--- config.mk ---
export PLATFORM = asap7
export DESIGN_NAME = lcd_ctrl_flat
export DESIGN_NICKNAME = d
export VERILOG_FILES = /design/src/rtl/lcd_pkg.sv /design/src/rtl/lcd_ctrl_if.sv /design/src/rtl/lcd_cmd_fifo.sv /design/src/rtl/lcd_ctrl.sv /design/src/flat_wrapper.sv
export SDC_FILE = /design/constraint.sdc
export NUM_CORES = 1
export LEC_CHECK = 0
export BUFFER_PORTS_ARGS = -buffer_cell BUFx2_ASAP7_75t_R
export CORE_MARGIN = 2.5
export CORE_UTILIZATION = 55
export CORNER = BC
export CTS_CLUSTER_SIZE = 16
export DETAILED_ROUTE_END_ITERATION = 7
export PLACE_DENSITY = 0.78
export SLEW_MARGIN = 10
export SYNTH_ARGS = -nofsm -noshare
export SYNTH_HDL_FRONTEND = slang
export SYNTH_SLANG_ARGS = --single-unit
--- constraint.sdc ---
# times in ps, capacitances in fF
create_clock -name i_clk -period 700 [get_ports i_clk]
set_input_delay 35 -clock i_clk [delete_from_list [all_inputs] [get_ports i_clk]]
set_output_delay 35 -clock i_clk [all_outputs]
set_load 10 [all_outputs]
--- src/rtl/lcd_pkg.sv ---
// Shared types and constants for the character-LCD controller.
package lcd_pkg;

    typedef enum logic [2:0] {
        ST_INIT,
        ST_IDLE,
        ST_SETUP,
        ST_PULSE,
        ST_HOLD,
        ST_WAIT
    } lcd_state_e;

    // Word selects, i_addr[3:2]
    localparam logic [1:0] REG_TX     = 2'd0;
    localparam logic [1:0] REG_STATUS = 2'd1;
    localparam logic [1:0] REG_CTRL   = 2'd2;

    // STATUS bit positions
    localparam int unsigned STAT_BUSY_BIT = 0;
    localparam int unsigned STAT_FULL_BIT = 1;
    localparam int unsigned STAT_EMPTY_BIT = 2;
    localparam int unsigned STAT_OVF_BIT  = 3;
    localparam int unsigned STAT_CNT_LSB  = 4;

    localparam logic [7:0] CMD_CLEAR = 8'h01;
    localparam logic [7:0] CMD_HOME  = 8'h02;

    // Clear and home (0x02 and its 0x03 alias) need the long execution wait
    function automatic logic is_long_cmd(input logic rs, input logic [7:0] b);
        return !rs && ((b == CMD_CLEAR) || (b[7:1] == CMD_HOME[7:1]));
    endfunction

endpackage

--- src/rtl/lcd_ctrl_if.sv ---
// Load-store unit peripheral bus as seen by the LCD controller.
interface lcd_ctrl_if;
    logic        i_sel;
    logic [3:0]  i_addr;
    logic        i_wr_en;
    logic        i_rd_en;
    logic [31:0] i_wr_data;
    logic [31:0] o_rd_data;

    modport master (output i_sel, i_addr, i_wr_en, i_rd_en, i_wr_data,
                    input  o_rd_data);
    modport slave  (input  i_sel, i_addr, i_wr_en, i_rd_en, i_wr_data,
                    output o_rd_data);
endinterface

--- src/rtl/lcd_cmd_fifo.sv ---
// Command FIFO; a pop on the same edge frees the slot for a push when full.
module lcd_cmd_fifo #(
    parameter int unsigned DEPTH = 4,
    parameter int unsigned WIDTH = 9
) (
    input  logic                     clk,
    input  logic                     rst_n,
    input  logic                     push,
    input  logic                     pop,
    input  logic [WIDTH-1:0]         din,
    output logic [WIDTH-1:0]         dout,
    output logic                     full,
    output logic                     empty,
    output logic [$clog2(DEPTH):0]   count
);
    localparam int unsigned AW    = $clog2(DEPTH);
    localparam int unsigned CNT_W = AW + 1;

    logic [WIDTH-1:0] mem [DEPTH];
    logic [AW-1:0]    rd_ptr;
    logic [AW-1:0]    wr_ptr;
    logic             do_pop;
    logic             do_push;

    assign empty   = (count == '0);
    assign full    = (count == CNT_W'(DEPTH));
    assign do_pop  = pop && !empty;
    assign do_push = push && (!full || do_pop);
    assign dout    = mem[rd_ptr];

    // Pointer and occupancy bookkeeping
    always_ff @(posedge clk or negedge rst_n) begin
        if (!rst_n) begin
            rd_ptr <= '0;
            wr_ptr <= '0;
            count  <= '0;
        end else begin
            if (do_pop)  rd_ptr <= rd_ptr + 1'b1;
            if (do_push) wr_ptr <= wr_ptr + 1'b1;
            case ({do_push, do_pop})
                2'b10:   count <= count + 1'b1;
                2'b01:   count <= count - 1'b1;
                default: count <= count;
            endcase
        end
    end

    // Storage array, no reset needed
    always_ff @(posedge clk) begin
        if (do_push) mem[wr_ptr] <= din;
    end

endmodule

--- src/rtl/lcd_ctrl.sv ---
// Memory-mapped HD44780-style LCD driver: CPU stores queue bytes, FSM times them onto the pins.
module lcd_ctrl
    import lcd_pkg::*;
#(
    parameter int unsigned FIFO_DEPTH = 4,
    parameter int unsigned SETUP_CYC  = 2,
    parameter int unsigned EN_CYC     = 13,
    parameter int unsigned HOLD_CYC   = 2,
    parameter int unsigned EXEC_CYC   = 2000,
    parameter int unsigned LONG_CYC   = 82000,
    parameter int unsigned POR_CYC    = 750000
) (
    input  logic        i_clk,
    input  logic        i_rst_n,
    lcd_ctrl_if.slave   bus,
    output logic [7:0]  o_lcd_data,
    output logic        o_lcd_rs,
    output logic        o_lcd_rw,
    output logic        o_lcd_en,
    output logic        o_lcd_on,
    output logic        o_lcd_blon
);
    localparam int unsigned CNT_W = $clog2(FIFO_DEPTH) + 1;

    lcd_state_e        state;
    lcd_state_e        state_nxt;
    logic [31:0]       cnt;
    logic [31:0]       lim;
    logic              pop;
    logic [7:0]        lcd_data;
    logic              lcd_rs;
    logic [1:0]        ctrl;
    logic              ovf;
    logic              wr_tx;
    logic              wr_status;
    logic              wr_ctrl;
    logic              busy;
    logic [31:0]       status_word;
    logic [8:0]        fifo_dout;
    logic              fifo_full;
    logic              fifo_empty;
    logic [CNT_W-1:0]  fifo_count;
    logic              unused_bits;

    assign wr_tx     = bus.i_sel && bus.i_wr_en && (bus.i_addr[3:2] == REG_TX);
    assign wr_status = bus.i_sel && bus.i_wr_en && (bus.i_addr[3:2] == REG_STATUS);
    assign wr_ctrl   = bus.i_sel && bus.i_wr_en && (bus.i_addr[3:2] == REG_CTRL);
    assign unused_bits = ^{bus.i_addr[1:0], bus.i_wr_data[31:9]};

    lcd_cmd_fifo #(
        .DEPTH (FIFO_DEPTH),
        .WIDTH (9)
    ) u_fifo (
        .clk   (i_clk),
        .rst_n (i_rst_n),
        .push  (wr_tx),
        .pop   (pop),
        .din   (bus.i_wr_data[8:0]),
        .dout  (fifo_dout),
        .full  (fifo_full),
        .empty (fifo_empty),
        .count (fifo_count)
    );

    // State register, shared dwell counter (cleared on every state entry) and pin registers
    always_ff @(posedge i_clk or negedge i_rst_n) begin
        if (!i_rst_n) begin
            state    <= ST_INIT;
            cnt      <= '0;
            lcd_data <= '0;
            lcd_rs   <= 1'b0;
        end else begin
            state <= state_nxt;
            if ((state_nxt != state) || (state == ST_IDLE)) cnt <= '0;
            else                                            cnt <= cnt + 1'b1;
            if (pop) {lcd_rs, lcd_data} <= fifo_dout;
        end
    end

    // Next state and pop; a state whose dwell is N leaves when cnt reaches N-1
    always_comb begin
        state_nxt = state;
        pop       = 1'b0;
        lim       = '0;
        case (state)
            ST_INIT:  lim = POR_CYC - 1;
            ST_SETUP: lim = SETUP_CYC - 1;
            ST_PULSE: lim = EN_CYC - 1;
            ST_HOLD:  lim = HOLD_CYC - 1;
            ST_WAIT:  lim = is_long_cmd(lcd_rs, lcd_data) ? LONG_CYC - 1 : EXEC_CYC - 1;
            default:  lim = '0;
        endcase
        case (state)
            ST_INIT:  if (cnt == lim) state_nxt = ST_IDLE;
            ST_IDLE:  if (!fifo_empty) begin
                          pop       = 1'b1;
                          state_nxt = ST_SETUP;
                      end
            ST_SETUP: if (cnt == lim) state_nxt = ST_PULSE;
            ST_PULSE: if (cnt == lim) state_nxt = ST_HOLD;
            ST_HOLD:  if (cnt == lim) state_nxt = ST_WAIT;
            ST_WAIT:  if (cnt == lim) state_nxt = ST_IDLE;
            default:  state_nxt = ST_INIT;
        endcase
    end

    // Control register and sticky overflow flag
    always_ff @(posedge i_clk or negedge i_rst_n) begin
        if (!i_rst_n) begin
            ctrl <= '0;
            ovf  <= 1'b0;
        end else begin
            if (wr_ctrl) ctrl <= bus.i_wr_data[1:0];
            if (wr_status && bus.i_wr_data[STAT_OVF_BIT]) ovf <= 1'b0;
            else if (wr_tx && fifo_full && !pop)          ovf <= 1'b1;
        end
    end

    assign busy = (state != ST_IDLE) || !fifo_empty;

    // STATUS word assembly
    always_comb begin
        status_word                      = '0;
        status_word[STAT_BUSY_BIT]       = busy;
        status_word[STAT_FULL_BIT]       = fifo_full;
        status_word[STAT_EMPTY_BIT]      = fifo_empty;
        status_word[STAT_OVF_BIT]        = ovf;
        status_word[STAT_CNT_LSB +: 4]   = 4'(fifo_count);
    end

    // Combinational read mux, zero when not selected for a load
    always_comb begin
        bus.o_rd_data = '0;
        if (bus.i_sel && bus.i_rd_en) begin
            case (bus.i_addr[3:2])
                REG_STATUS: bus.o_rd_data = status_word;
                REG_CTRL:   bus.o_rd_data = {30'b0, ctrl};
                default:    bus.o_rd_data = '0;
            endcase
        end
    end

    assign o_lcd_data = lcd_data;
    assign o_lcd_rs   = lcd_rs;
    assign o_lcd_rw   = 1'b0;
    assign o_lcd_en   = (state == ST_PULSE);
    assign o_lcd_on   = ctrl[0];
    assign o_lcd_blon = ctrl[1];

endmodule
--- src/flat_wrapper.sv ---
// flat-port wrapper written by rule: the top's interface ports become plain ports
module lcd_ctrl_flat import lcd_pkg::*;
#(
    parameter int unsigned FIFO_DEPTH = 4,
    parameter int unsigned SETUP_CYC  = 2,
    parameter int unsigned EN_CYC     = 13,
    parameter int unsigned HOLD_CYC   = 2,
    parameter int unsigned EXEC_CYC   = 2000,
    parameter int unsigned LONG_CYC   = 82000,
    parameter int unsigned POR_CYC    = 750000
)
  (i_clk, i_rst_n, o_lcd_data, o_lcd_rs, o_lcd_rw, o_lcd_en, o_lcd_on, o_lcd_blon, bus_i_sel, bus_i_addr, bus_i_wr_en, bus_i_rd_en, bus_i_wr_data, bus_o_rd_data);
  lcd_ctrl_if bus_i ();
  input  logic i_clk;
  input  logic i_rst_n;
  output logic [7:0] o_lcd_data;
  output logic o_lcd_rs;
  output logic o_lcd_rw;
  output logic o_lcd_en;
  output logic o_lcd_on;
  output logic o_lcd_blon;
  input wire logic [$bits(bus_i.i_sel)-1:0] bus_i_sel;
  input wire logic [$bits(bus_i.i_addr)-1:0] bus_i_addr;
  input wire logic [$bits(bus_i.i_wr_en)-1:0] bus_i_wr_en;
  input wire logic [$bits(bus_i.i_rd_en)-1:0] bus_i_rd_en;
  input wire logic [$bits(bus_i.i_wr_data)-1:0] bus_i_wr_data;
  output wire logic [$bits(bus_i.o_rd_data)-1:0] bus_o_rd_data;
  assign bus_i.i_sel = bus_i_sel;
  assign bus_i.i_addr = bus_i_addr;
  assign bus_i.i_wr_en = bus_i_wr_en;
  assign bus_i.i_rd_en = bus_i_rd_en;
  assign bus_i.i_wr_data = bus_i_wr_data;
  assign bus_o_rd_data = bus_i.o_rd_data;
  lcd_ctrl #(.FIFO_DEPTH(FIFO_DEPTH), .SETUP_CYC(SETUP_CYC), .EN_CYC(EN_CYC), .HOLD_CYC(HOLD_CYC), .EXEC_CYC(EXEC_CYC), .LONG_CYC(LONG_CYC), .POR_CYC(POR_CYC)) u_core (.i_clk(i_clk), .i_rst_n(i_rst_n), .bus(bus_i), .o_lcd_data(o_lcd_data), .o_lcd_rs(o_lcd_rs), .o_lcd_rw(o_lcd_rw), .o_lcd_en(o_lcd_en), .o_lcd_on(o_lcd_on), .o_lcd_blon(o_lcd_blon));
endmodule
==> metrics.txt, run 1 <==
# TYPE chip_impl_metric gauge
chip_impl_info{name="status",value="finished clean"} 1
chip_impl_info{name="cp-start-kind",value="register"} 1
chip_impl_metric{name="area_growth_syn_to_layout",unit="%"} 8.72
chip_impl_metric{name="final_design_area_no_fill",unit="um2"} 75.8
chip_impl_metric{name="core_area",unit="um2"} 121
chip_impl_metric{name="final.setup_skew",unit="ps"} 3.15
chip_impl_metric{name="drv_cap",unit=""} 0
chip_impl_metric{name="floorplan.initialDensity",unit=""} 0.578
chip_impl_metric{name="period_minus_slack",unit="ps"} 335
chip_impl_metric{name="fp-row-count",unit=""} 40
chip_impl_metric{name="design.die.area",unit="um2"} 264
chip_impl_metric{name="sequential_area_share_after_synthesis",unit=""} 0.444
chip_impl_metric{name="placement.setup.worst_slack",unit="ps"} 375
chip_impl_metric{name="cts-hold-fix-buffers",unit=""} 0
chip_impl_metric{name="synth_async_reset_ratio",unit=""} 0.600
chip_impl_metric{name="power.leakage",unit="nW"} 40.5
chip_impl_info{name="final_common_cell",value="NAND2x1_ASAP7_75t_R"} 1
chip_impl_metric{name="netlist_instances",unit=""} 514
chip_impl_metric{name="boundaryPins",unit=""} 86
chip_impl_metric{name="antenna-diode-count",unit=""} 0
chip_impl_metric{name="wl",unit="um"} 1270
chip_impl_metric{name="slew-limit-headroom",unit=""} 0.401
chip_impl_metric{name="post_cts.repair.setup_buffers",unit=""} 0
chip_impl_metric{name="post_cts.resized_instances",unit=""} 0
chip_impl_metric{name="floorplan.die.width",unit="um"} 16.3
chip_impl_metric{name="tns",unit="ps"} 0
chip_impl_metric{name="final_net_count",unit=""} 625
chip_impl_info{name="synth_flop_cell",value="DFFASRHQNx1_ASAP7_75t_R"} 1
chip_impl_metric{name="numCtsBuffers",unit=""} 9
chip_impl_metric{name="dpl_cell_area",unit="um2"} 74.0
chip_impl_info{name="worst_setup_path_end_kind",value="register"} 1
chip_impl_metric{name="grt_first_pass_wirelength",unit="um"} 2040
chip_impl_metric{name="m3WireLength",unit="um"} 629
chip_impl_info{name="tritoncts",value="done"} 1
chip_impl_metric{name="detail_routed_via_count_per_cell",unit=""} 6.91
chip_impl_metric{name="total_power",unit="mW"} 0.520
chip_impl_metric{name="synth_area_per_cell",unit="um2"} 0.136
chip_impl_metric{name="pin_count_of_the_biggest_net_entering_global_routing",unit=""} 55
chip_impl_metric{name="dr_iter_0_viols",unit=""} 153
chip_impl_info{name="regToRegStartpoint",value="u_core.state[1]$_DFF_PN0_"} 1
chip_impl_metric{name="global_route.overflow_total",unit=""} 0
chip_impl_metric{name="max_clock_freq",unit="MHz"} 2990
chip_impl_info{name="hold_start",value="bus_i_wr_data[6]"} 1
chip_impl_metric{name="htree_levels",unit=""} 3
chip_impl_metric{name="worst-endpoint-required",unit="ps"} 744
chip_impl_metric{name="number_of_remaining_drc_errors",unit=""} 0
chip_impl_metric{name="critPathMaxFanout",unit=""} 32
chip_impl_metric{name="m4WireLength",unit="um"} 134
chip_impl_metric{name="seqCellArea",unit="um2"} 31.0
chip_impl_metric{name="post_route_cells_drive_above_1_share",unit=""} 0.272
chip_impl_metric{name="synth-warning-count",unit=""} 1
chip_impl_metric{name="slew_violations",unit=""} 0
chip_impl_metric{name="final_cells",unit=""} 669
chip_impl_info{name="hp_class",value="in -> reg"} 1
chip_impl_metric{name="worst_slew_pin_slew",unit="ps"} 192
chip_impl_metric{name="cts.clk_slew.worst_paths",unit="ps"} 19
chip_impl_metric{name="detail_route.first_pass.iterations",unit=""} 3
chip_impl_info{name="timing_worst_setup_path_type",value="reg -> reg"} 1
chip_impl_metric{name="max-vdd-ir-drop",unit="uV"} 2860
chip_impl_metric{name="clkLatencyLatePin",unit="ps"} 48
chip_impl_metric{name="place_congestion",unit=""} 0.524
chip_impl_metric{name="postRouteAntennaNets",unit=""} 0
chip_impl_info{name="critPathLaunch",value="u_core.state[1]$_DFF_PN0_"} 1
chip_impl_metric{name="die_height",unit="um"} 16.3
chip_impl_metric{name="detailed_placer_s_ending_hpwl",unit="um"} 954
chip_impl_metric{name="grtUsageTotal",unit=""} 0.0579
chip_impl_metric{name="synth_cell_type_count",unit=""} 35
chip_impl_metric{name="multi_input_area",unit="um2"} 32.9
chip_impl_info{name="grt_setup_unrepaired",value="false"} 1
chip_impl_metric{name="finalHoldViolations",unit=""} 0
chip_impl_metric{name="critical_path_arrival",unit="ps"} 378
chip_impl_metric{name="via_count",unit=""} 4624
chip_impl_metric{name="placedCellCount",unit=""} 653
chip_impl_metric{name="wl_m2",unit="um"} 456
chip_impl_metric{name="finalSetupViolations",unit=""} 0
chip_impl_metric{name="final.period_utilization",unit=""} 0.478
chip_impl_metric{name="timing.final.ws_setup",unit="ps"} 365
chip_impl_metric{name="syn_area",unit="um2"} 69.7
chip_impl_metric{name="average_routed_wire_per_standard_cell",unit="um"} 1.90
chip_impl_metric{name="max-clock-path-buffers",unit=""} 2
chip_impl_metric{name="cts.sink_count",unit=""} 90
chip_impl_metric{name="filler_cell_count",unit=""} 674
chip_impl_metric{name="grt_pass1_vias",unit=""} 4242
chip_impl_metric{name="post_synthesis_sequential_element_count",unit=""} 90
chip_impl_info{name="layout_common_cells",value="NAND2x1_ASAP7_75t_R (63), DFFASRHQNx1_ASAP7_75t_R (54), TIEHIx1_ASAP7_75t_R (54)"} 1
chip_impl_info{name="cts.root.buffer_cell",value="BUFx4_ASAP7_75t_R"} 1
chip_impl_metric{name="power_density",unit="nW/um2"} 6860
chip_impl_metric{name="numPortBuffers",unit=""} 34
chip_impl_metric{name="rrSetupSlack",unit="ps"} 365
-- where the power goes --
part	switching [mW]	internal (mW)	total, mW	leakage [nW]
clock network	0.0629	0.0605	0.123	1.43
registers	0.0345	0.216	0.251	10.9
logic	0.0695	0.0764	0.146	28.2
total	0.167	0.353	0.520	40.5
-- final timing paths --
path,cells after the start,to
worst max-delay path,7,u_core.cnt[28]$_DFF_PN0_
worst min-delay path,2,u_core.u_fifo.mem[0][6]$_DFFE_PP_
worst max register to register,7,u_core.cnt[28]$_DFF_PN0_
worst min register to register,1,u_core.ovf$_DFFE_PN0P_
max in group asynchronous,1,u_core.ovf$_DFFE_PN0P_
min in group asynchronous,1,u_core.cnt[26]$_DFF_PN0_
-- sequential cells by signal, indices dropped and copies added, names as in the netlist --
register              count
u_core.ctrl               2
u_core.cnt               32
u_core.u_fifo.count       3
u_core.o_lcd_data         8
u_core.state              3
u_core.u_fifo.wr_ptr      2
u_core.u_fifo.mem        36
u_core.u_fifo.rd_ptr      2
u_core.o_lcd_rs           1
u_core.ovf                1
-- final cells by class --
class                   instances  share of cell area
inverters                      41              0.0237
clock inverters                 1            0.000962
multi-input cells             328               0.434
flip-flops and latches         90               0.409
clock buffers                  15              0.0229
repair buffers                 34              0.0327
well taps                      80              0.0308
tie cells                      80              0.0462
-- worst max-delay path: stages, from the launching register on --
cell	delay, ps
DFFASRHQNx1_ASAP7_75t_R	74
INVx1_ASAP7_75t_R	35
OR3x1_ASAP7_75t_R	27
OA211x2_ASAP7_75t_R	26
OR3x1_ASAP7_75t_R	19
OR5x1_ASAP7_75t_R	47
OA21x2_ASAP7_75t_R	44
OA211x2_ASAP7_75t_R	48
-- cell usage after synthesis (all sizes together) (6+ instances only) --
cell       number  area, um2
NAND2          63       5.51
AND2           20       1.75
AO21           24       2.10
XNOR2           7       1.12
AOI21          11       1.28
NOR2           11      0.962
XOR2            7       1.12
OR4            12       1.25
INV            41       1.79
DFFHQN         36       10.5
OA21           35       3.57
OR2            15       1.31
AND4           21       2.14
AND3           32       2.81
OR3            19       1.72
BUF            53       3.95
OR5             6      0.700
OAI21          10       1.17
DFFASRHQN      54       20.5
OA211          20       2.33
-- cell families (layout without fill, tap and decap cells) --
group | after synthesis | in the layout | synth area share
AO/OA/AOI/OAI | 106 | 106 | 0.162
XOR/XNOR | 14 | 14 | 0.0322
other | 2 | 80 | 0.00125
AND/OR/NAND/NOR | 208 | 208 | 0.278
buffers and inverters | 94 | 91 | 0.0824
flip-flops | 90 | 90 | 0.444
-- per-stage QoR --
stage | hold WS, ps | utilization
final | 4.46 | 0.628
after global placement | 41.2 | 0.613
after floorplan | 18.1 | -
after CTS | 2.73 | 0.628
after global routing | 1.37 | 0.628
after detailed placement | 41.3 | 0.613
-- layer usage --
layer  share of wire  GRT usage
M2              0.36      0.125
M3              0.50      0.116
M4              0.11     0.0224
M5             0.039     0.0186
M6                 0          0
M7                 0          0
Power figures use the tool's default switching activity.
==> run 2: changes to the inputs <==
ABC_AREA = 1   (was unset)
CORE_UTILIZATION = 53   (was 55)
clock period = 280 ps   (was 700 ps; I/O delays follow)
==> run 2 against run 1 <==
Compared with the run above: clock power grew 150%; hold slack lost 2.2 ps; clock skew grew 0.58 ps; clock-buffer cell count shrank 5; via count grew 17%; critical path depth grew 3; synthesized cell count grew 24%; largest cell class unchanged; cell area grew 23%; worst setup slack lost 360 ps; power grew to 2.6 times the previous value.
==> metrics.txt, run 2 <==
# TYPE chip_impl_metric gauge
chip_impl_metric{name="max_clock_freq",unit="MHz"} 3660
chip_impl_info{name="cp-start-kind",value="register"} 1
chip_impl_metric{name="adder_cell_fraction_of_synth_area",unit=""} 0
chip_impl_info{name="crit_family",value="simple AND/OR/NAND/NOR gates"} 1
chip_impl_info{name="hp_class",value="in -> reg"} 1
chip_impl_metric{name="finalSetupViolations",unit=""} 0
chip_impl_info{name="tritoncts",value="done"} 1
chip_impl_metric{name="htree_levels",unit=""} 3
chip_impl_metric{name="final_design_area_no_fill",unit="um2"} 93.1
chip_impl_info{name="yosys-top-cells-area",value="DFFASRHQNx1_ASAP7_75t_R (25%), DFFHQNx1_ASAP7_75t_R (13%), NOR2x1_ASAP7_75t_R (9.0%)"} 1
chip_impl_metric{name="synth_async_reset_ratio",unit=""} 0.600
chip_impl_info{name="slowest_stage",value="DFFASRHQNx1_ASAP7_75t_R"} 1
chip_impl_metric{name="tns",unit="ps"} 0
chip_impl_metric{name="fp-row-count",unit=""} 45
chip_impl_info{name="main_combinational_cell_family_by_area_after_synthesis",value="simple AND/OR/NAND/NOR gates"} 1
chip_impl_metric{name="place_congestion",unit=""} 0.544
chip_impl_metric{name="numPortBuffers",unit=""} 34
chip_impl_metric{name="antenna-diode-count",unit=""} 0
chip_impl_metric{name="power.leakage",unit="nW"} 51.6
chip_impl_metric{name="synth_cell_type_count",unit=""} 38
chip_impl_metric{name="critical_path_arrival",unit="ps"} 311
chip_impl_metric{name="wl",unit="um"} 1530
chip_impl_metric{name="global_route.overflow_total",unit=""} 0
chip_impl_metric{name="syn_area",unit="um2"} 82.6
chip_impl_metric{name="boundaryPins",unit=""} 86
chip_impl_metric{name="grt_pass1_vias",unit=""} 5076
chip_impl_metric{name="number_of_remaining_drc_errors",unit=""} 0
chip_impl_metric{name="synth_compound_gate_area_share",unit=""} 0.167
chip_impl_metric{name="largest_register_ffs",unit=""} 36
chip_impl_info{name="layout_common_cells",value="NOR2x1_ASAP7_75t_R (85), NAND2x1_ASAP7_75t_R (80), INVx1_ASAP7_75t_R (78)"} 1
chip_impl_metric{name="post_synthesis_sequential_element_count",unit=""} 90
chip_impl_metric{name="final_cells",unit=""} 851
chip_impl_metric{name="finalHoldViolations",unit=""} 0
chip_impl_metric{name="floorplan.die.width",unit="um"} 17.5
chip_impl_info{name="cp_common_cell",value="AOI21x1_ASAP7_75t_R"} 1
chip_impl_metric{name="detailed_placer_s_ending_hpwl",unit="um"} 1180
chip_impl_metric{name="slew_violations",unit=""} 0
chip_impl_info{name="grt_setup_unrepaired",value="false"} 1
chip_impl_metric{name="final_net_count",unit=""} 797
chip_impl_metric{name="total_power",unit="mW"} 1.34
chip_impl_metric{name="synth_simple_gate_area_frac",unit=""} 0.308
chip_impl_metric{name="pin_count_of_the_biggest_net_entering_global_routing",unit=""} 55
chip_impl_info{name="synth.most_common_cell",value="NOR2x1_ASAP7_75t_R"} 1
chip_impl_metric{name="worst-endpoint-required",unit="ps"} 317
chip_impl_metric{name="core_area",unit="um2"} 151
chip_impl_metric{name="clkLatencyLatePin",unit="ps"} 51
chip_impl_metric{name="post_route_cells_drive_above_1_share",unit=""} 0.256
chip_impl_info{name="synth_top_cell_by_area",value="DFFASRHQNx1_ASAP7_75t_R"} 1
chip_impl_metric{name="area_growth_syn_to_layout",unit="%"} 12.7
chip_impl_info{name="timing_worst_setup_path_type",value="reg -> reg"} 1
chip_impl_metric{name="synth-warning-count",unit=""} 1
chip_impl_metric{name="cts.clk_slew.worst_paths",unit="ps"} 23
chip_impl_metric{name="final.setup_skew",unit="ps"} 3.73
chip_impl_metric{name="rrSetupSlack",unit="ps"} 7
chip_impl_info{name="cts.root.buffer_cell",value="BUFx4_ASAP7_75t_R"} 1
chip_impl_metric{name="grt_first_pass_wirelength",unit="um"} 2480
chip_impl_metric{name="post_synthesis_share_of_cell_area_spent_on_xor_and_xnor_gates",unit=""} 0.0563
chip_impl_metric{name="max-vdd-ir-drop",unit="uV"} 4430
chip_impl_info{name="regMostFlops",value="u_core.u_fifo.mem"} 1
chip_impl_metric{name="detail_route.first_pass.iterations",unit=""} 3
chip_impl_metric{name="drv_cap",unit=""} 0
chip_impl_metric{name="dpl_cell_area",unit="um2"} 88.5
chip_impl_info{name="cp_cell_sequence",value="NAND2x2, NOR2x2, INVx3, NAND2x1, AOI21x1, INVx1, NAND3x1, OAI22x1, BUFx3, AOI21x1"} 1
chip_impl_metric{name="final.period_utilization",unit=""} 0.976
chip_impl_metric{name="die_height",unit="um"} 17.5
chip_impl_metric{name="yosysTopAreaCellShare",unit=""} 0.248
chip_impl_metric{name="floorplan.initialDensity",unit=""} 0.548
chip_impl_metric{name="numCtsBuffers",unit=""} 9
chip_impl_metric{name="period_minus_slack",unit="ps"} 273
chip_impl_info{name="synth_flop_cell",value="DFFASRHQNx1_ASAP7_75t_R"} 1
chip_impl_metric{name="cp_num_buf_inv",unit=""} 3
chip_impl_metric{name="design.die.area",unit="um2"} 306
chip_impl_metric{name="synth_area_per_cell",unit="um2"} 0.130
chip_impl_metric{name="cts.sink_count",unit=""} 90
chip_impl_metric{name="placedCellCount",unit=""} 806
chip_impl_info{name="synth.cells.most_frequent",value="NOR2x1_ASAP7_75t_R (85), NAND2x1_ASAP7_75t_R (80), INVx1_ASAP7_75t_R (78)"} 1
chip_impl_metric{name="detail_routed_via_count_per_cell",unit=""} 6.35
chip_impl_metric{name="power_density",unit="nW/um2"} 14400
chip_impl_metric{name="critPathMaxStageDelay",unit="ps"} 65
chip_impl_metric{name="average_routed_wire_per_standard_cell",unit="um"} 1.80
chip_impl_metric{name="sequential_area_share_after_synthesis",unit=""} 0.375
chip_impl_metric{name="grtUsageTotal",unit=""} 0.0620
chip_impl_info{name="status",value="finished clean"} 1
chip_impl_info{name="final_common_cell",value="NOR2x1_ASAP7_75t_R"} 1
chip_impl_metric{name="critPathMaxFanout",unit=""} 8
chip_impl_metric{name="postRouteAntennaNets",unit=""} 0
chip_impl_metric{name="via_count",unit=""} 5404
chip_impl_metric{name="slew-limit-headroom",unit=""} 0.410
chip_impl_metric{name="netlist_instances",unit=""} 637
chip_impl_metric{name="max-clock-path-buffers",unit=""} 2
chip_impl_metric{name="dr_iter_0_viols",unit=""} 30
chip_impl_info{name="worst_setup_path_end_kind",value="register"} 1
chip_impl_metric{name="worst_slew_pin_slew",unit="ps"} 189
[run 2: changes by cell type in the layout (fill, tap and decap cells not counted), sizes merged, moves of 15 or more]
cell	before	now
NOR2	11	97
INV	42	84
BUF	49	88
AO21	24	45
NAND2	63	84
OA211	20	0
AND4	21	2
OR3	19	0
XOR2	7	22
[run 2: worst paths after layout]
| check | startpoint | end | cells after the start |
|---|---|---|---|
| max reg2reg | u_core.state[0]$_DFF_PN0_ | u_core.cnt[31]$_DFF_PN0_ | 10 |
| max in group asynchronous | i_rst_n | u_core.u_fifo.count[2]$_DFFE_PN0P_ | 2 |
| min reg2reg | u_core.ovf$_DFFE_PN0P_ | u_core.ovf$_DFFE_PN0P_ | 1 |
| min | bus_i_wr_data[5] | u_core.u_fifo.mem[2][5]$_DFFE_PP_ | 4 |
| min in group asynchronous | i_rst_n | u_core.cnt[3]$_DFF_PN0_ | 2 |
| max | u_core.state[0]$_DFF_PN0_ | u_core.cnt[31]$_DFF_PN0_ | 10 |
[run 2: routing by layer]
metal	vias up	wire, um	GRT usage
M7	-	0	0
M6	0	0	0
M5	0	39	0.0147
M4	45	161	0.0284
M3	244	769	0.128
M2	2960	560	0.130
M1	2155	-	-
[run 2: cell families (layout without fill, tap and decap cells)]
group / count (synthesis) / in the layout
AO/OA/AOI/OAI: 130 / 130
AND/OR/NAND/NOR: 257 / 257
XOR/XNOR: 29 / 29
other: 2 / 80
buffers and inverters: 129 / 175
flip-flops: 90 / 90
[run 2: cell type report]
cell class,instances,area (um2)
Multi-Input combinational cell,416,44.0
Inverter,81,3.62
Clock buffer,10,1.04
Sequential cell,90,31.0
Clock inverter,6,1.33
Fill cell,773,57.8
Timing Repair Buffer,78,6.11
Tie cell,80,3.50
Tap cell,90,2.62
[run 2: power by group]
part / internal (mW) / leakage (nW) / total (mW) / switching (mW)
clock: 0.107 / 1.34 / 0.304 / 0.197
sequential: 0.573 / 10.8 / 0.664 / 0.0911
combinational: 0.192 / 39.5 / 0.372 / 0.181
[run 2: what timing repair did]
item | CTS | global route
setup buffers | 0 | 2
setup endpoints to repair | 0 | 25
hold buffers | 26 | 1
resized for setup | 0 | 0
endpoints found under the hold margin | 39 | 1
[run 2: per-stage QoR]
step | setup WS, ps | utilization | hold WS [ps]
2_1_floorplan | 12.6 | - | -2.90
3_3_place_gp | 13.0 | 0.587 | 33.8
3_5_place_dp | 7.53 | 0.587 | 33.9
4_1_cts | 3.87 | 0.615 | 0.389
5_1_grt | 0.0251 | 0.617 | 0.385
6_report | 6.61 | 0.617 | 2.24
[run 2: worst reg2reg max path, stage by stage (launching register included)]
cell                     delay, ps
DFFASRHQNx1_ASAP7_75t_R         65
NAND2x2_ASAP7_75t_R             25
NOR2x2_ASAP7_75t_R              27
INVx3_ASAP7_75t_R               19
NAND2x1_ASAP7_75t_R             14
AOI21x1_ASAP7_75t_R             15
INVx1_ASAP7_75t_R               13
NAND3x1_ASAP7_75t_R             19
OAI22x1_ASAP7_75t_R             20
BUFx3_ASAP7_75t_R               28
AOI21x1_ASAP7_75t_R             15
==> run 3: changes to the inputs <==
CORE_UTILIZATION = 55   (was 53)
PLACE_DENSITY = 0.77   (was 0.78)
clock period = 330 ps   (was 280 ps; I/O delays follow)
==> run 3 against run 2 <==
Compared with the run above: hold slack got worse by 1.5 ps; routed wire length fell by 1.4%; critical path depth did not move; die area fell by 2.6%; combinational power fell by 15%; first-iteration DRC count rose to 3.8 times the previous value; clock power fell by 12%.
==> metrics.txt, run 3 (synthesis results as in run 2) <==
# TYPE chip_impl_metric gauge
chip_impl_metric{name="intPower",unit="mW"} 0.751
chip_impl_metric{name="detail_routed_via_count_per_cell",unit=""} 6.42
chip_impl_metric{name="post_route_cells_drive_above_1_share",unit=""} 0.244
chip_impl_metric{name="clkPwrFrac",unit=""} 0.234
chip_impl_metric{name="floorplan.initialDensity",unit=""} 0.570
chip_impl_metric{name="area_growth_syn_to_layout",unit="%"} 11.5
chip_impl_metric{name="final_cells",unit=""} 837
chip_impl_metric{name="cts-hold-fix-buffers",unit=""} 26
chip_impl_metric{name="wl",unit="um"} 1510
chip_impl_metric{name="tns",unit="ps"} 0
chip_impl_metric{name="use_m2",unit=""} 0.136
chip_impl_metric{name="global_route.overflow_total",unit=""} 0
chip_impl_metric{name="cp_num_buf_inv",unit=""} 3
chip_impl_metric{name="grtUsageTotal",unit=""} 0.0624
chip_impl_metric{name="critPathMaxStageDelay",unit="ps"} 70
chip_impl_metric{name="slew-limit-headroom",unit=""} 0.413
chip_impl_metric{name="antenna-diode-count",unit=""} 0
chip_impl_metric{name="placedCellCount",unit=""} 794
chip_impl_metric{name="finalHoldViolations",unit=""} 0
chip_impl_metric{name="multi_input_area",unit="um2"} 44.0
chip_impl_metric{name="floorplan.die.width",unit="um"} 17.3
chip_impl_metric{name="core_area",unit="um2"} 145
chip_impl_metric{name="max-clock-path-buffers",unit=""} 2
chip_impl_metric{name="place_congestion",unit=""} 0.565
chip_impl_metric{name="seqCellArea",unit="um2"} 31.0
chip_impl_info{name="layout_common_cells",value="NOR2x1_ASAP7_75t_R (85), NAND2x1_ASAP7_75t_R (80), INVx1_ASAP7_75t_R (78)"} 1
chip_impl_metric{name="register_share_of_total_power",unit=""} 0.492
chip_impl_metric{name="worst_slew_pin_slew",unit="ps"} 188
chip_impl_info{name="crit_family",value="simple AND/OR/NAND/NOR gates"} 1
chip_impl_metric{name="grt_pass1_vias",unit=""} 5078
chip_impl_metric{name="final_net_count",unit=""} 785
chip_impl_metric{name="numCtsBuffers",unit=""} 9
chip_impl_metric{name="dr_iter_0_viols",unit=""} 113
chip_impl_metric{name="final.period_utilization",unit=""} 0.876
chip_impl_metric{name="switching_share_of_power",unit=""} 0.345
chip_impl_info{name="slowest_stage",value="DFFASRHQNx1_ASAP7_75t_R"} 1
chip_impl_metric{name="finalSetupViolations",unit=""} 0
chip_impl_metric{name="htree_levels",unit=""} 3
chip_impl_metric{name="detail_route.first_pass.iterations",unit=""} 4
chip_impl_metric{name="design.die.area",unit="um2"} 298
chip_impl_metric{name="total_power",unit="mW"} 1.15
chip_impl_metric{name="via_count",unit=""} 5375
chip_impl_metric{name="post_cts.repair.setup_buffers",unit=""} 0
chip_impl_metric{name="period_minus_slack",unit="ps"} 289
chip_impl_metric{name="critical_path_arrival",unit="ps"} 325
chip_impl_metric{name="cts.sink_count",unit=""} 90
chip_impl_metric{name="number_of_remaining_drc_errors",unit=""} 0
chip_impl_metric{name="drv_cap",unit=""} 0
chip_impl_info{name="cts.root.buffer_cell",value="BUFx4_ASAP7_75t_R"} 1
chip_impl_metric{name="postRouteAntennaNets",unit=""} 0
chip_impl_metric{name="pin_count_of_the_biggest_net_entering_global_routing",unit=""} 55
chip_impl_info{name="tritoncts",value="done"} 1
chip_impl_info{name="final_common_cell",value="NOR2x1_ASAP7_75t_R"} 1
chip_impl_metric{name="slew_violations",unit=""} 0
chip_impl_info{name="grt_setup_unrepaired",value="false"} 1
chip_impl_info{name="gr-max-usage-layer",value="M2"} 1
chip_impl_metric{name="power_frac_comb",unit=""} 0.275
chip_impl_metric{name="cts.clk_slew.worst_paths",unit="ps"} 23
chip_impl_info{name="cp-start-kind",value="register"} 1
chip_impl_metric{name="average_routed_wire_per_standard_cell",unit="um"} 1.80
chip_impl_metric{name="worst-endpoint-required",unit="ps"} 366
chip_impl_metric{name="hold_ws",unit="ps"} 0.780
chip_impl_metric{name="max-vdd-ir-drop",unit="uV"} 4830
chip_impl_metric{name="numPortBuffers",unit=""} 34
chip_impl_metric{name="largest_register_ffs",unit=""} 36
chip_impl_metric{name="max_clock_freq",unit="MHz"} 3460
chip_impl_metric{name="global_route.usage.m3",unit=""} 0.125
chip_impl_metric{name="grt.m4_usage",unit=""} 0.0264
chip_impl_metric{name="detailed_placer_s_ending_hpwl",unit="um"} 1150
chip_impl_metric{name="boundaryPins",unit=""} 86
chip_impl_metric{name="power_density",unit="nW/um2"} 12400
chip_impl_info{name="worst_setup_path_end_kind",value="register"} 1
chip_impl_info{name="hp_class",value="in -> reg"} 1
chip_impl_metric{name="p_sw",unit="mW"} 0.395
chip_impl_metric{name="filler_cell_count",unit=""} 767
chip_impl_info{name="cp_cell_sequence",value="NAND2x2, NOR2x2, NOR2x2, INVx2, AOI21x1, INVx1, NAND3x1, OAI22x1, BUFx6f, AOI21x1"} 1
chip_impl_metric{name="power.leakage",unit="nW"} 49.8
chip_impl_info{name="regMostFlops",value="u_core.u_fifo.mem"} 1
chip_impl_metric{name="final.setup_skew",unit="ps"} 4.46
chip_impl_metric{name="grt_first_pass_wirelength",unit="um"} 2470
chip_impl_metric{name="clkLatencyLatePin",unit="ps"} 51
chip_impl_metric{name="die_height",unit="um"} 17.3
chip_impl_info{name="timing_worst_setup_path_type",value="reg -> reg"} 1
chip_impl_metric{name="post_cts.resized_instances",unit=""} 0
chip_impl_metric{name="fp-row-count",unit=""} 44
chip_impl_metric{name="critPathMaxFanout",unit=""} 20
chip_impl_info{name="status",value="finished clean"} 1
[run 3: cell count changes in the layout (fill, tap and decap cells not counted), sizes merged]
cell,change
INV,-1
BUF,-12
CKINVDC,+1
[run 3: power groups by stage]
stage	clock, mW	sequential (mW)	combinational [mW]
floorplan	0	0.563	0.291
global placement	0	0.575	0.301
detailed placement	0	0.576	0.305
CTS	0.271	0.563	0.313
global route	0.285	0.570	0.330
finish	0.268	0.563	0.315
[run 3: layer usage]
metal / vias to the layer above / routed length (um)
M7: - / 0
M6: 0 / 0
M5: 0 / 34
M1: 2131 / -
M3: 282 / 740
M4: 39 / 171
M2: 2923 / 563
[run 3: cell type report]
cell class,instances,share of cell area
sequential,90,0.336
timing repair buffer,66,0.0536
inverter,81,0.0392
multi-input combinational,416,0.477
clock inverter,6,0.0158
tie,80,0.0380
clock buffer,10,0.0125
tap,88,0.0278
[run 3: stage by stage]
step           worst slack (ps)  instance area (um2)   util
3_5_place_dp               50.5                 87.6  0.604
6_report                   41.0                 92.2  0.636
5_1_grt                    35.0                 92.2  0.636
2_1_floorplan              62.6                 86.0      -
3_3_place_gp               53.3                 87.6  0.604
4_1_cts                    45.0                 92.1  0.635
[run 3: worst paths after layout]
kind,to,slack [ps],depth (start not counted),from
max in group asynchronous,u_core.cnt[23]$_DFF_PN0_,279,2,i_rst_n
min reg2reg,u_core.ovf$_DFFE_PN0P_,42,1,u_core.ovf$_DFFE_PN0P_
max reg2reg,u_core.cnt[28]$_DFF_PN0_,41,10,u_core.state[2]$_DFF_PN0_
max,u_core.cnt[28]$_DFF_PN0_,41,10,u_core.state[2]$_DFF_PN0_
min in group asynchronous,u_core.cnt[3]$_DFF_PN0_,8,2,i_rst_n
min,u_core.u_fifo.mem[0][0]$_DFFE_PP_,0.8,4,bus_i_wr_data[0]
[run 3: worst min-delay path, stage by stage]
cell and delay (ps):
BUFx2_ASAP7_75t_R 10, BUFx2_ASAP7_75t_R 14, AND3x1_ASAP7_75t_R 12, AO21x1_ASAP7_75t_R 12
